===== src/rtl/instr_fetch_unit.sv =====
// Instruction fetch unit: one outstanding read at a time, a single-entry instruction
// register with a valid/ready handshake, and sticky misalignment and timeout errors.
module instr_fetch_unit #(
    parameter logic [63:0] RESET_PC    = 64'h0,
    parameter int          TIMEOUT_CYC = 16
) (
    input  logic        clk,
    input  logic        rst_n,
    input  logic        run,
    input  logic        flush,
    input  logic [63:0] pc_in,
    output logic        mem_rd_req,
    output logic [63:0] mem_addr,
    input  logic        mem_rd_ack,
    input  logic [31:0] mem_rdata,
    output logic [31:0] ir_out,
    output logic [6:0]  ir6_0,
    output logic        ir_valid,
    input  logic        ir_ready,
    output logic [63:0] pc_out,
    output logic        misaligned_err,
    output logic        timeout_err
);

    typedef enum logic [1:0] {
        IDLE = 2'd0,
        REQ  = 2'd1,
        FULL = 2'd2,
        ERR  = 2'd3
    } state_t;

    localparam logic [7:0] CNT_LAST = 8'(TIMEOUT_CYC - 1);

    state_t      state;
    state_t      state_nxt;
    logic [63:0] pc;
    logic [63:0] pc_nxt;
    logic [63:0] pc_inc;
    logic [63:0] pc_out_nxt;
    logic [31:0] ir_nxt;
    logic [7:0]  cnt;
    logic [7:0]  cnt_nxt;
    logic        mis_nxt;
    logic        to_nxt;

    assign mem_addr = pc;
    assign ir6_0    = ir_out[6:0];
    assign pc_inc   = pc + 64'd4;

    always_ff @(posedge clk or negedge rst_n) begin
        if (!rst_n) begin
            state <= IDLE;
        end else begin
            state <= state_nxt;
        end
    end

    // flush is evaluated first so it overrides any ack or transfer in the same cycle
    always_comb begin
        state_nxt  = state;
        pc_nxt     = pc;
        pc_out_nxt = pc_out;
        ir_nxt     = ir_out;
        cnt_nxt    = cnt;
        mis_nxt    = misaligned_err;
        to_nxt     = timeout_err;

        if (flush) begin
            state_nxt = IDLE;
            pc_nxt    = pc_in;
            cnt_nxt   = 8'd0;
            mis_nxt   = 1'b0;
            to_nxt    = 1'b0;
        end else begin
            case (state)
                IDLE: begin
                    if (run) begin
                        if (pc[1:0] == 2'b00) begin
                            state_nxt = REQ;
                            cnt_nxt   = 8'd0;
                        end else begin
                            state_nxt = ERR;
                            mis_nxt   = 1'b1;
                        end
                    end
                end
                REQ: begin
                    if (mem_rd_ack) begin
                        state_nxt  = FULL;
                        ir_nxt     = mem_rdata;
                        pc_out_nxt = pc;
                    end else if (cnt == CNT_LAST) begin
                        state_nxt = ERR;
                        to_nxt    = 1'b1;
                    end else begin
                        cnt_nxt = cnt + 8'd1;
                    end
                end
                FULL: begin
                    if (ir_ready) begin
                        pc_nxt = pc_inc;
                        if (run && (pc_inc[1:0] == 2'b00)) begin
                            state_nxt = REQ;
                            cnt_nxt   = 8'd0;
                        end else begin
                            state_nxt = IDLE;
                        end
                    end
                end
                ERR: begin
                    state_nxt = ERR;
                end
                default: begin
                    state_nxt = IDLE;
                end
            endcase
        end
    end

    // request and valid are registered straight from the next state, so they track it exactly
    always_ff @(posedge clk or negedge rst_n) begin
        if (!rst_n) begin
            pc             <= RESET_PC;
            pc_out         <= 64'd0;
            ir_out         <= 32'd0;
            ir_valid       <= 1'b0;
            mem_rd_req     <= 1'b0;
            cnt            <= 8'd0;
            misaligned_err <= 1'b0;
            timeout_err    <= 1'b0;
        end else begin
            pc             <= pc_nxt;
            pc_out         <= pc_out_nxt;
            ir_out         <= ir_nxt;
            ir_valid       <= (state_nxt == FULL);
            mem_rd_req     <= (state_nxt == REQ);
            cnt            <= cnt_nxt;
            misaligned_err <= mis_nxt;
            timeout_err    <= to_nxt;
        end
    end

endmodule


===== config.mk =====
export PLATFORM = asap7
export DESIGN_NAME = instr_fetch_unit
export DESIGN_NICKNAME = d
export VERILOG_FILES = /design/src/rtl/instr_fetch_unit.sv
export SDC_FILE = /design/constraint.sdc
export NUM_CORES = 1
export LEC_CHECK = 0
export ABC_AREA = 1
export BUFFER_PORTS_ARGS = -buffer_cell BUFx2_ASAP7_75t_R
export CAP_MARGIN = 20
export CELL_PAD_IN_SITES_DETAIL_PLACEMENT = 1
export CELL_PAD_IN_SITES_GLOBAL_PLACEMENT = 2
export CORE_MARGIN = 1
export CORE_UTILIZATION = 36
export CORNER = TC
export DETAILED_ROUTE_END_ITERATION = 8
export HOLD_SLACK_MARGIN = 2.0
export PLACE_DENSITY = 0.92
export SKIP_CTS_REPAIR_TIMING = 1
export SLEW_MARGIN = 5
export SYNTH_ARGS = -nofsm -noshare
export SYNTH_HDL_FRONTEND = slang
export SYNTH_SLANG_ARGS = --single-unit

===== constraint.sdc =====
# times in ps, capacitances in fF
create_clock -name clk -period 390 [get_ports clk]
set_input_delay 39 -clock clk [delete_from_list [all_inputs] [get_ports clk]]
set_output_delay 39 -clock clk [all_outputs]
set_load 2 [all_outputs]

After elaboration in Yosys (flattened, before gate mapping)
Cells that the tools add are included.
{ "word_totals": {"ff_bits": 174, "latchBits": 0, "ram_bits": 0, "romBits": 0, "inputBits": 102, "out_inout_bits": 171, "wordCells": 69, "memories": 0} }
{ "classes": {"add_sub_neg": 2, "n_mul": 0, "n_div": 0, "order_cmp": 0, "n_eq_ne": 14, "shifts": 0, "muxes": 27, "bitwise_logic": 1, "n_reduce_logical": 16} }
{ "op_table": {"columns": ["operator", "count"], "rows": [
  ["two-way mux 64 bit", 3],
  ["adder 64 x 3 -> 64 bit (second input constant)", 1],
  ["two-way mux 8 bit", 7],
  ["case mux 8 bit (3 select lines)", 1],
  ["inequality test 3 bit (second input constant)", 6],
  ["two-way mux 2 bit", 6],
  ["nonzero test 2 bit", 6],
  ["two-way mux 1 bit", 9],
  ["AND reduction 3 bit", 3],
  ["adder 8 x 1 -> 8 bit (second input constant)", 1],
  ["== test 8 x 4 -> 1 bit (second input constant)", 1],
  ["case mux 2 bit (4 select lines)", 1],
  ["AND reduction 7 bit", 1],
  ["== test 2 bit (second input constant)", 3],
  ["zero test 2 bit", 3],
  ["== test 2 x 1 -> 1 bit (second input constant)", 2],
  ["inequality test 2 bit (second input constant)", 2],
  ["nonzero test 4 bit", 1],
  ["AND reduction 2 bit", 1],
  ["logical AND 1 bit", 1],
  ["inverter 1 bit", 1]
]} }

Longest topological paths before layout
Gate-level depths: netlist of run 1.
{ "logic_depth": {"ltp_word": 8, "mapped_depth": 10, "ltp_nobuf": 10} }

Least setup slack after synthesis of run 1
Ideal clock, no wire load.
{ "synth_timing": {"path_type": "register -> register", "startpoint": "reg cnt[0]", "endpoint": "reg cnt[4]", "arrival_time_ps": 257.8, "t_required_ps": 361.8, "setup_slack_ps": 104.0, "path_stages_with_launch": 11, "path_buffers": 1, "period_less_slack_ps": 286.0, "cell_sequence": "DFFASRHQNx1 INVx2 AND3x4 NAND2x2 INVx4 NAND2x2 NAND2x2 OAI21x1 BUFx12f NAND2x2 OAI21x1"} }
{ "synth_between": {"elab_chain_cells": 5, "word_cells_on_any_way": 8, "cone_classes": "add/sub (1); eq/ne (2); mux (4); reduce/logical (1)"} }
{ "synth_lines": {"columns": ["item", "line_no", "text"], "rows": [
  ["start, declared", "41", "logic [7:0] cnt;"],
  ["start signal, assigned", "137", "cnt <= cnt_nxt;"],
  ["adder 8 x 1 -> 8 bit", "96", "cnt_nxt = cnt + 8'd1;"],
  ["two-way mux 8 bit", "92", "end else if (cnt == CNT_LAST) begin"],
  ["two-way mux 8 bit", "88", "if (mem_rd_ack) begin"],
  ["case mux 8 bit (3 select lines)", "75", "case (state)"],
  ["two-way mux 8 bit", "68", "if (flush) begin"]
]} }
Parallel ways exist; a longest one is shown, timed or not. The select of a mux whose other input is x is not followed.
A chain may end at the register's enable or synchronous reset.

Worst setup path in the final report of run 1
{ "layout_timing": {"startpoint": "reg state[0]", "endpoint": "reg pc[39], in the netlist mem_addr[39]"} }
{ "layout_between": {"elab_chain_cells": 3} }
{ "layout_lines": {"columns": ["item", "line_no", "text"], "rows": [
  ["start, declared", "34", "state_t state;"],
  ["start signal, assigned", "54", "state <= state_nxt;"],
  ["== test 2 bit", "75", null],
  ["nonzero test 2 bit (no line)", null, null],
  ["AND reduction 2 bit (no line)", null, null],
  ["end signal, assigned", "132", "pc <= pc_nxt;"],
  ["end, declared", "36", "logic [63:0] pc;"]
]} }
No other way between the ends.

==> flow_summary_export.csv, run 1 <==
group,metric,value,unit
status,status,"finished, final reports clean",
power,vdd_drop_max,0.00389,V
layout,drive_above_1_share,0.341,
detailed_routing,dr_wl_m4,443,um
detailed_routing,drt_iter0_markers,207,
sta,relSlewSlack,0.321,
sta,setup_viol,0,
placement,hpwl,3.60,mm
placement,io_buffers,272,
logic_synthesis,synth_area,163,sq um
setup_path,required,457,ps
clock_tree,root_buffer,"BUFx4",
logic_synthesis,synth-seq-cells,174,
detailed_routing,drtAntennaViolNets,0,
detailed_routing,avgRoutedWirePerCell,2.32,um
floorplan,die_w,23.3,um
setup_path,startpoint_type,"flop",
clock_tree,insertion_delay,90,ps
sta,hold_violations,0,
power,cellPowerDensity,8880,nW/um^2
floorplan,ios,273,
logic_synthesis,yosys_warnings,1,
logic_synthesis,synth_cell_types,36,
worst_hold_path,holdCritPathClass,"in2reg",
detailed_routing,drcViolationCount,0,
floorplan,die_h,23.3,um
global_route,grt_max_degree,85,
layout,mostFrequentLayoutCells,"BUFx2 (485), NOR2x1 (206), INVx1 (202)",
job,drv_cap,0,
sta,fin_crit_sh,0.929,
clock_tree,htree_levels,4,
global_route,grt_usage,0.101,
clock_tree,cts-buffers-inserted,17,
sta,finClkSkew,6.41,ps
detailed_routing,dr_wl_m3,2.32,mm
logic_synthesis,synthCells,1300,
logic_synthesis,avgSynthCellArea,0.125,sq um
layout,areaGrowthSynthToFinish,30.4,%
layout,fin_nets,2017,
floorplan,core-area,447,sq um
sta,setup_tns,0,ps
setup_path,critPathArrivalTime,430,ps
floorplan,start_util,0.365,
detailed_routing,num_vias,13400,
layout,antenna_cells,0,
detailed_routing,drt_first_pass_iters,4,
setup_path,critPathCaptureType,"flop",
sta,tightest_slew,217,ps
sta,whs,8.80,ps
floorplan,dieArea,542,sq um
detailed_routing,totalWireLength,4.83,mm
power,totalPowerFinal,1.89,mW
layout,layout_commonest_cell,"BUFx2",
setup_path,crit_type,"reg2reg",
logic_synthesis,seq_area_frac_synth,0.405,
global_route,overflow,0,
placement,place_congestion,0.588,
clock_tree,cts.clk_slew.worst_paths,19,ps
setup_path,critPathMaxFanout,57,
sta,period_minus_slack,362,ps
detailed_routing,drt-m2-wl,1.91,mm
sta,fmax,2.76,GHz
clock_tree,clock_path_buffers,2,
detailed_routing,routed_via_density,6.43,
clock_tree,cts_tree,"done",
sta,slew_violations,0,
global_route,grt_pass1_vias,11900,
power,p_leak,144,nW
sta,rsz0062_at_grt,"false",
clock_tree,cts_sinks,174,
global_route,grt_pass1_wl,6.79,mm
floorplan,rows,78,
==> worst paths after layout <==
kind,from,endpoint,slack (ps),depth (start not counted)
worst min-delay path,pc_in[34],mem_addr[34],9,5
min in group asynchronous,rst_n,mem_addr[40],10,4
max in group asynchronous,rst_n,pc_out[6],321,4
worst max-delay path,state[0],mem_addr[39],28,7
worst max register to register,state[0],mem_addr[39],28,7
worst min register to register,cnt[2],cnt[2],60,1
==> cell usage after synthesis <==
cell type	number	area [sq um]
NOR2x1	206	18.0
INVx1	202	8.84
DFFASRHQNx1	174	66.0
NAND2x1	174	15.2
AO21x1	124	10.8
OAI21x1	98	11.4
BUFx2	68	4.96
AND3x1	44	3.85
AOI21x1	35	4.08
AND2x2	34	2.97
OA211x2	27	3.15
OA21x2	14	1.43
BUFx3	13	1.14
NAND3x1	12	1.92
NAND2x2	11	1.60
NOR2x2	11	1.60
INVx2	8	0.467
AO22x1	7	0.919
AOI22x1	6	0.875
OR3x1	5	0.437
AND4x1	3	0.306
BUFx4f	3	0.350
INVx3	3	0.219
AO32x1	2	0.233
BUFx4	2	0.204
BUFx6f	2	0.292
OR2x2	2	0.175
XOR2x2	2	0.321
AND3x4	1	0.204
AOI221x1	1	0.204
BUFx12f	1	0.262
INVx4	1	0.0875
NOR3x1	1	0.160
OAI22x1	1	0.146
OR4x1	1	0.102
TIEHIx1	1	0.0437
==> where the power goes <==
part	internal (mW)	switching, mW	leakage [nW]
Sequential	0.625	0.0976	29.3
Clock	0.222	0.221	7.20
Combinational	0.317	0.405	107
Total	1.16	0.724	144
==> cell families (layout without fill, tap and decap cells) <==
family / after synthesis / count (layout) / synth area share
xor+xnor: 2 / 2 / 0.00197
buf+inv: 303 / 758 / 0.103
simple gates: 505 / 505 / 0.286
flops: 174 / 174 / 0.405
other cells: 1 / 174 / 0.000268
compound gates: 315 / 315 / 0.204
==> worst max-delay path: stages, from the launching register on <==
cell and delay [ps]:
DFFASRHQNx1 83, INVx2 19, OR3x1 40, NAND2x1 23, BUFx6f 37, OAI21x1 31
BUFx2 29, OAI21x1 12
==> layer usage <==
metal,vias up,track usage,part of all wire
M1,5096,-,-
M2,7412,0.233,0.40
M3,736,0.201,0.48
M4,152,0.0381,0.092
M5,0,0.0256,0.032
M6,0,0,0
M7,-,0,0
==> layout make-up <==
cell class	count	area, sq um
clock buffers	21	3.89
clock inverters	11	1.98
fillers	3214	234
inverters	214	9.61
multi-input cells	822	80.2
flip-flops and latches	174	66.0
well taps	156	4.55
tie cells	174	7.61
repair buffers	512	38.8
==> per-stage QoR <==
step	cells	util	setup WS (ps)	cell area (sq um)
after detailed placement	1837	0.426	67.9	191
after global routing	2084	0.476	20.9	213
after global placement	1837	0.426	72.0	191
after floorplan	1473	-	104	171
final	2084	0.476	27.7	213
after CTS	1869	0.440	66.9	196
==> flip-flops by register name (all words and copies together), names as in the netlist <==
name / cells
mem_addr: 64
pc_out: 64
ir_out: 32
cnt: 8
state: 2
ir_valid: 1
mem_rd_req: 1
misaligned_err: 1
timeout_err: 1
No activity file was read; power rests on OpenSTA's default activity.
==> inputs of run 2 (changes only) <==
CORE_ASPECT_RATIO = 0.8   (was not set)
==> flow_summary_export.csv, run 2 (same netlist as run 1, synthesis figures left out) <==
group,metric,value,unit
clock_tree,clock_path_buffers,2,
detailed_routing,num_vias,13500,
placement,io_buffers,272,
sta,period_minus_slack,332,ps
layout,fin_nets,1944,
setup_path,crit_type,"reg2reg",
floorplan,die_w,25.8,um
setup_path,critPathLaunch,"state[0]",
layout,mostFrequentLayoutCells,"BUFx2 (418), NOR2x1 (206), INVx1 (202)",
setup_path,ff2ff_setup_slack,58,ps
power,p_leak,141,nW
clock_tree,cts_sinks,174,
placement,place_congestion,0.590,
worst_hold_path,holdCritPathClass,"in2reg",
setup_path,timing.rr.end,"pc_out[13]",
worst_hold_path,min_to,"mem_addr[60]",
clock_tree,root_buffer,"BUFx8",
power,totalPowerFinal,2.02,mW
sta,hold_violations,0,
detailed_routing,dr_wl_m4,480,um
setup_path,startpoint_type,"flop",
global_route,grt_pass1_vias,11900,
layout,antenna_cells,0,
power,vdd_drop_max,0.00271,V
detailed_routing,routed_via_density,6.78,
placement,hpwl,3.59,mm
sta,whs,3.22,ps
sta,slew_violations,0,
worst_hold_path,hold_depth,5,
layout,num-fill-cells,3122,
detailed_routing,drt_iter0_markers,258,
layout,layout_commonest_cell,"BUFx2",
floorplan,rows,70,
floorplan,ios,273,
detailed_routing,drt_first_pass_iters,4,
clock_tree,cts-buffers-inserted,17,
sta,rsz0062_at_grt,"false",
clock_tree,cts_tree,"done",
setup_path,required,451,ps
layout,drive_above_1_share,0.315,
floorplan,dieArea,543,sq um
setup_path,critPathArrivalTime,393,ps
detailed_routing,avgRoutedWirePerCell,2.42,um
power,cellPowerDensity,9700,nW/um^2
setup_path,r2r_start,"state[0]",
global_route,grt_pass1_wl,6.90,mm
setup_path,critPathMaxFanout,47,
clock_tree,htree_levels,4,
status,status,"finished, final reports clean",
detailed_routing,drcViolationCount,0,
detailed_routing,totalWireLength,4.83,mm
sta,setup_viol,0,
sta,relSlewSlack,0.00211,
job,drv_cap,0,
global_route,grt_max_degree,85,
detailed_routing,drtAntennaViolNets,0,
clock_tree,insertion_delay,95,ps
layout,finalInstanceArea,208,sq um
global_route,grt_usage,0.104,
worst_hold_path,hold_start,"pc_in[60]",
sta,fmax,3.01,GHz
floorplan,die_h,21.0,um
detailed_routing,drt-m2-wl,1.99,mm
sta,setup_tns,0,ps
setup_path,rr_worst_depth,6,
floorplan,core-area,449,sq um
detailed_routing,dr_wl_m3,2.19,mm
layout,areaGrowthSynthToFinish,27.6,%
setup_path,critPathCaptureType,"flop",
placement,placed_area,190,sq um
sta,tightest_slew,319,ps
clock_tree,cts.clk_slew.worst_paths,15,ps
sta,finClkSkew,21.3,ps
global_route,overflow,0,
floorplan,start_util,0.363,
sta,fin_crit_sh,0.851,
[run 2: cell types whose count changed in the layout (fill, tap and decap cells not counted), sizes merged]
cell     delta
CKINVDC     -1
BUF        -73
INV         +1
[run 2: how the worst max path moves through the flow]
stage	endpoint	slack, ps	depth (start not counted)
after floorplan	cnt[4]	104	10
after global placement	mem_addr[58]	71	8
after detailed placement	mem_addr[12]	65	7
after CTS	cnt[6]	62	10
after global routing	mem_addr[12]	49	7
final	pc_out[13]	58	6
[run 2: routing by layer]
| metal | up-vias | GRT usage | share of wire |
|---|---|---|---|
| M4 | 187 | 0.0401 | 0.099 |
| M7 | - | 0 | 0 |
| M2 | 7527 | 0.254 | 0.41 |
| M5 | 0 | 0.0280 | 0.036 |
| M6 | 0 | 0 | 0 |
| M1 | 4950 | - | - |
| M3 | 854 | 0.188 | 0.45 |
[run 2: power by group]
group          switching, mW  internal (mW)  leakage [nW]
sequential            0.0976          0.627          29.3
clock                  0.251          0.342          10.8
combinational          0.397          0.304           101
[run 2: critical path, stage by stage (launching register included)]
cell	delay (ps)
DFFASRHQNx1	85
INVx2	24
AND3x1	46
NAND2x2	27
BUFx6f	31
NOR2x1	28
AO21x1	23
[run 2: cell type report]
cell class / instances / area [sq um] / share of cell area
Clock buffer: 21 / 5.96 / 0.0287
Multi-Input combinational cell: 822 / 80.2 / 0.386
Tap cell: 140 / 4.08 / 0.0196
Timing Repair Buffer: 439 / 32.8 / 0.157
Inverter: 214 / 9.61 / 0.0462
Sequential cell: 174 / 66.0 / 0.317
Clock inverter: 11 / 1.81 / 0.00869
Tie cell: 174 / 7.61 / 0.0366
[run 2: per-stage QoR]
step / util / setup slack (ps) / cells
2_1_floorplan: - / 104 / 1473
3_3_place_gp: 0.422 / 71.0 / 1816
3_5_place_dp: 0.422 / 64.9 / 1816
4_1_cts: 0.439 / 61.7 / 1848
5_1_grt: 0.463 / 49.4 / 1995
6_report: 0.463 / 57.9 / 1995
==> inputs of run 3 (changes only) <==
BUFFER_PORTS_ARGS = -buffer_cell BUFx4_ASAP7_75t_R   (was -buffer_cell BUFx2_ASAP7_75t_R)
TNS_END_PERCENT = 20   (was not set)
==> flow_summary_export.csv, run 3 (same netlist as run 1, synthesis figures left out) <==
group,metric,value,unit
status,status,"finished, final reports clean",
setup_path,critPathLaunch,"state[1]",
global_route,grt_pass1_wl,6.86,mm
layout,fin_util,0.474,
floorplan,start_util,0.363,
clock_tree,cts-buffers-inserted,17,
setup_path,cpPeakStageDelay,106,ps
power,vdd_drop_max,0.00284,V
sta,relSlewSlack,0.126,
floorplan,rows,70,
sta,tightest_slew,280,ps
setup_path,crit_family,"compound AO/OA/AOI/OAI gates",
setup_path,critPathMaxFanout,57,
floorplan,ios,273,
layout,num-fill-cells,3070,
sta,rsz0062_at_grt,"false",
setup_path,critPathCaptureType,"flop",
sta,setup_tns,0,ps
setup_path,required,451,ps
floorplan,die_w,25.8,um
placement,placed_area,197,sq um
placement,io_buffers,272,
setup_path,critPathArrivalTime,444,ps
global_route,grt_usage,0.102,
clock_tree,insertion_delay,82,ps
sta,setup_viol,0,
sta,fin_ws,6.89,ps
sta,slew_violations,0,
detailed_routing,drt-m2-wl,1.99,mm
sta,finClkSkew,7.10,ps
layout,fin_nets,1894,
power,p_leak,153,nW
worst_hold_path,hold_start,"pc_in[40]",
detailed_routing,drt_iter0_markers,206,
job,drv_cap,0,
clock_tree,htree_levels,4,
sta,fin_crit_sh,0.982,
global_route,grt_max_degree,107,
placement,place_congestion,0.587,
setup_path,slowest_stage,"OA211x2",
setup_path,startpoint_type,"flop",
clock_tree,cts_tree,"done",
setup_path,crit_chain,"OR3x1 > NAND2x1 > BUFx6f > OA211x2 > NOR2x2",
worst_hold_path,holdCritPathClass,"in2reg",
setup_path,r2r_start,"state[1]",
detailed_routing,routed_via_density,6.86,
placement,hpwl,3.55,mm
placement,pre_cts_slack,53.8,ps
layout,layout_commonest_cell,"BUFx4",
clock_tree,cts.clk_slew.worst_paths,15,ps
layout,drive_above_1_share,0.296,
detailed_routing,num_vias,13300,
layout,areaGrowthSynthToFinish,30.6,%
clock_tree,root_buffer,"BUFx8",
sta,fmax,2.61,GHz
floorplan,core-area,449,sq um
floorplan,die_h,21.0,um
sta,period_minus_slack,383,ps
clock_tree,clock_path_buffers,2,
floorplan,dieArea,543,sq um
setup_path,crit_type,"reg2reg",
detailed_routing,drtAntennaViolNets,0,
layout,finalInstanceArea,213,sq um
global_route,overflow,0,
detailed_routing,avgRoutedWirePerCell,2.43,um
detailed_routing,drcViolationCount,0,
setup_path,path_buf_inv,1,
sta,hold_violations,0,
layout,antenna_cells,0,
sta,whs,5.56,ps
global_route,grt_pass1_vias,12000,
detailed_routing,dr_wl_m4,434,um
layout,mostFrequentLayoutCells,"BUFx4 (271), NOR2x1 (206), INVx1 (202)",
clock_tree,cts_sinks,174,
power,cellPowerDensity,9890,nW/um^2
detailed_routing,totalWireLength,4.73,mm
detailed_routing,drt_first_pass_iters,4,
detailed_routing,dr_wl_m3,2.12,mm
run 3: changes by cell type in the layout (fill, tap and decap cells not counted):
cell,change
BUFx4,+271
BUFx24,+1
BUFx2,-322
BUFx3,-3
BUFx6f,+2
INVx8,+1
INVx6,+1
INVx4,+1
BUFx8,-1
INVx5,-2
CKINVDCx6p67,+1
run 3: final timing paths:
path / end / slack [ps] / cells after the start
max reg2reg: mem_addr[30] / 7 / 5
min in group asynchronous: pc_out[42] / 18 / 5
min: mem_addr[40] / 6 / 4
min reg2reg: cnt[2] / 60 / 1
max: mem_addr[30] / 7 / 5
max in group asynchronous: ir_out[19] / 199 / 7
run 3: per-stage QoR:
stage | cells | power, mW
after floorplan | 1473 | 1.18
after global placement | 1814 | 1.50
after detailed placement | 1814 | 1.50
after CTS | 1846 | 2.10
after global routing | 1945 | 2.18
final | 1945 | 2.11
run 3: power by group:
part / switching, mW / internal [mW] / leakage [nW]
Combinational: 0.393 / 0.396 / 113
Clock: 0.261 / 0.334 / 10.9
Sequential: 0.0962 / 0.627 / 29.3
run 3: cell type report:
class,instances,area (sq um),share of cell area
clock buffers,19,5.72,0.0268
clock inverters,13,2.30,0.0108
inverters,214,9.61,0.0451
multi-input cells,822,80.2,0.377
flip-flops and latches,174,66.0,0.310
well taps,140,4.08,0.0192
tie cells,174,7.61,0.0357
repair buffers,389,37.5,0.176
run 3: metal layers:
metal / GRT usage / up-vias / share of wire
M1: - / 4850 / -
M2: 0.258 / 7482 / 0.42
M3: 0.187 / 819 / 0.45
M4: 0.0324 / 184 / 0.092
M5: 0.0258 / 2 / 0.039
M6: 0 / 0 / 0
M7: 0 / - / 0
run 3: tightest hold or removal path, delay by kind of cell:
kind	cells	cell delay, ps
AO/OA/AOI/OAI	2	22
buffers and inverters	2	39
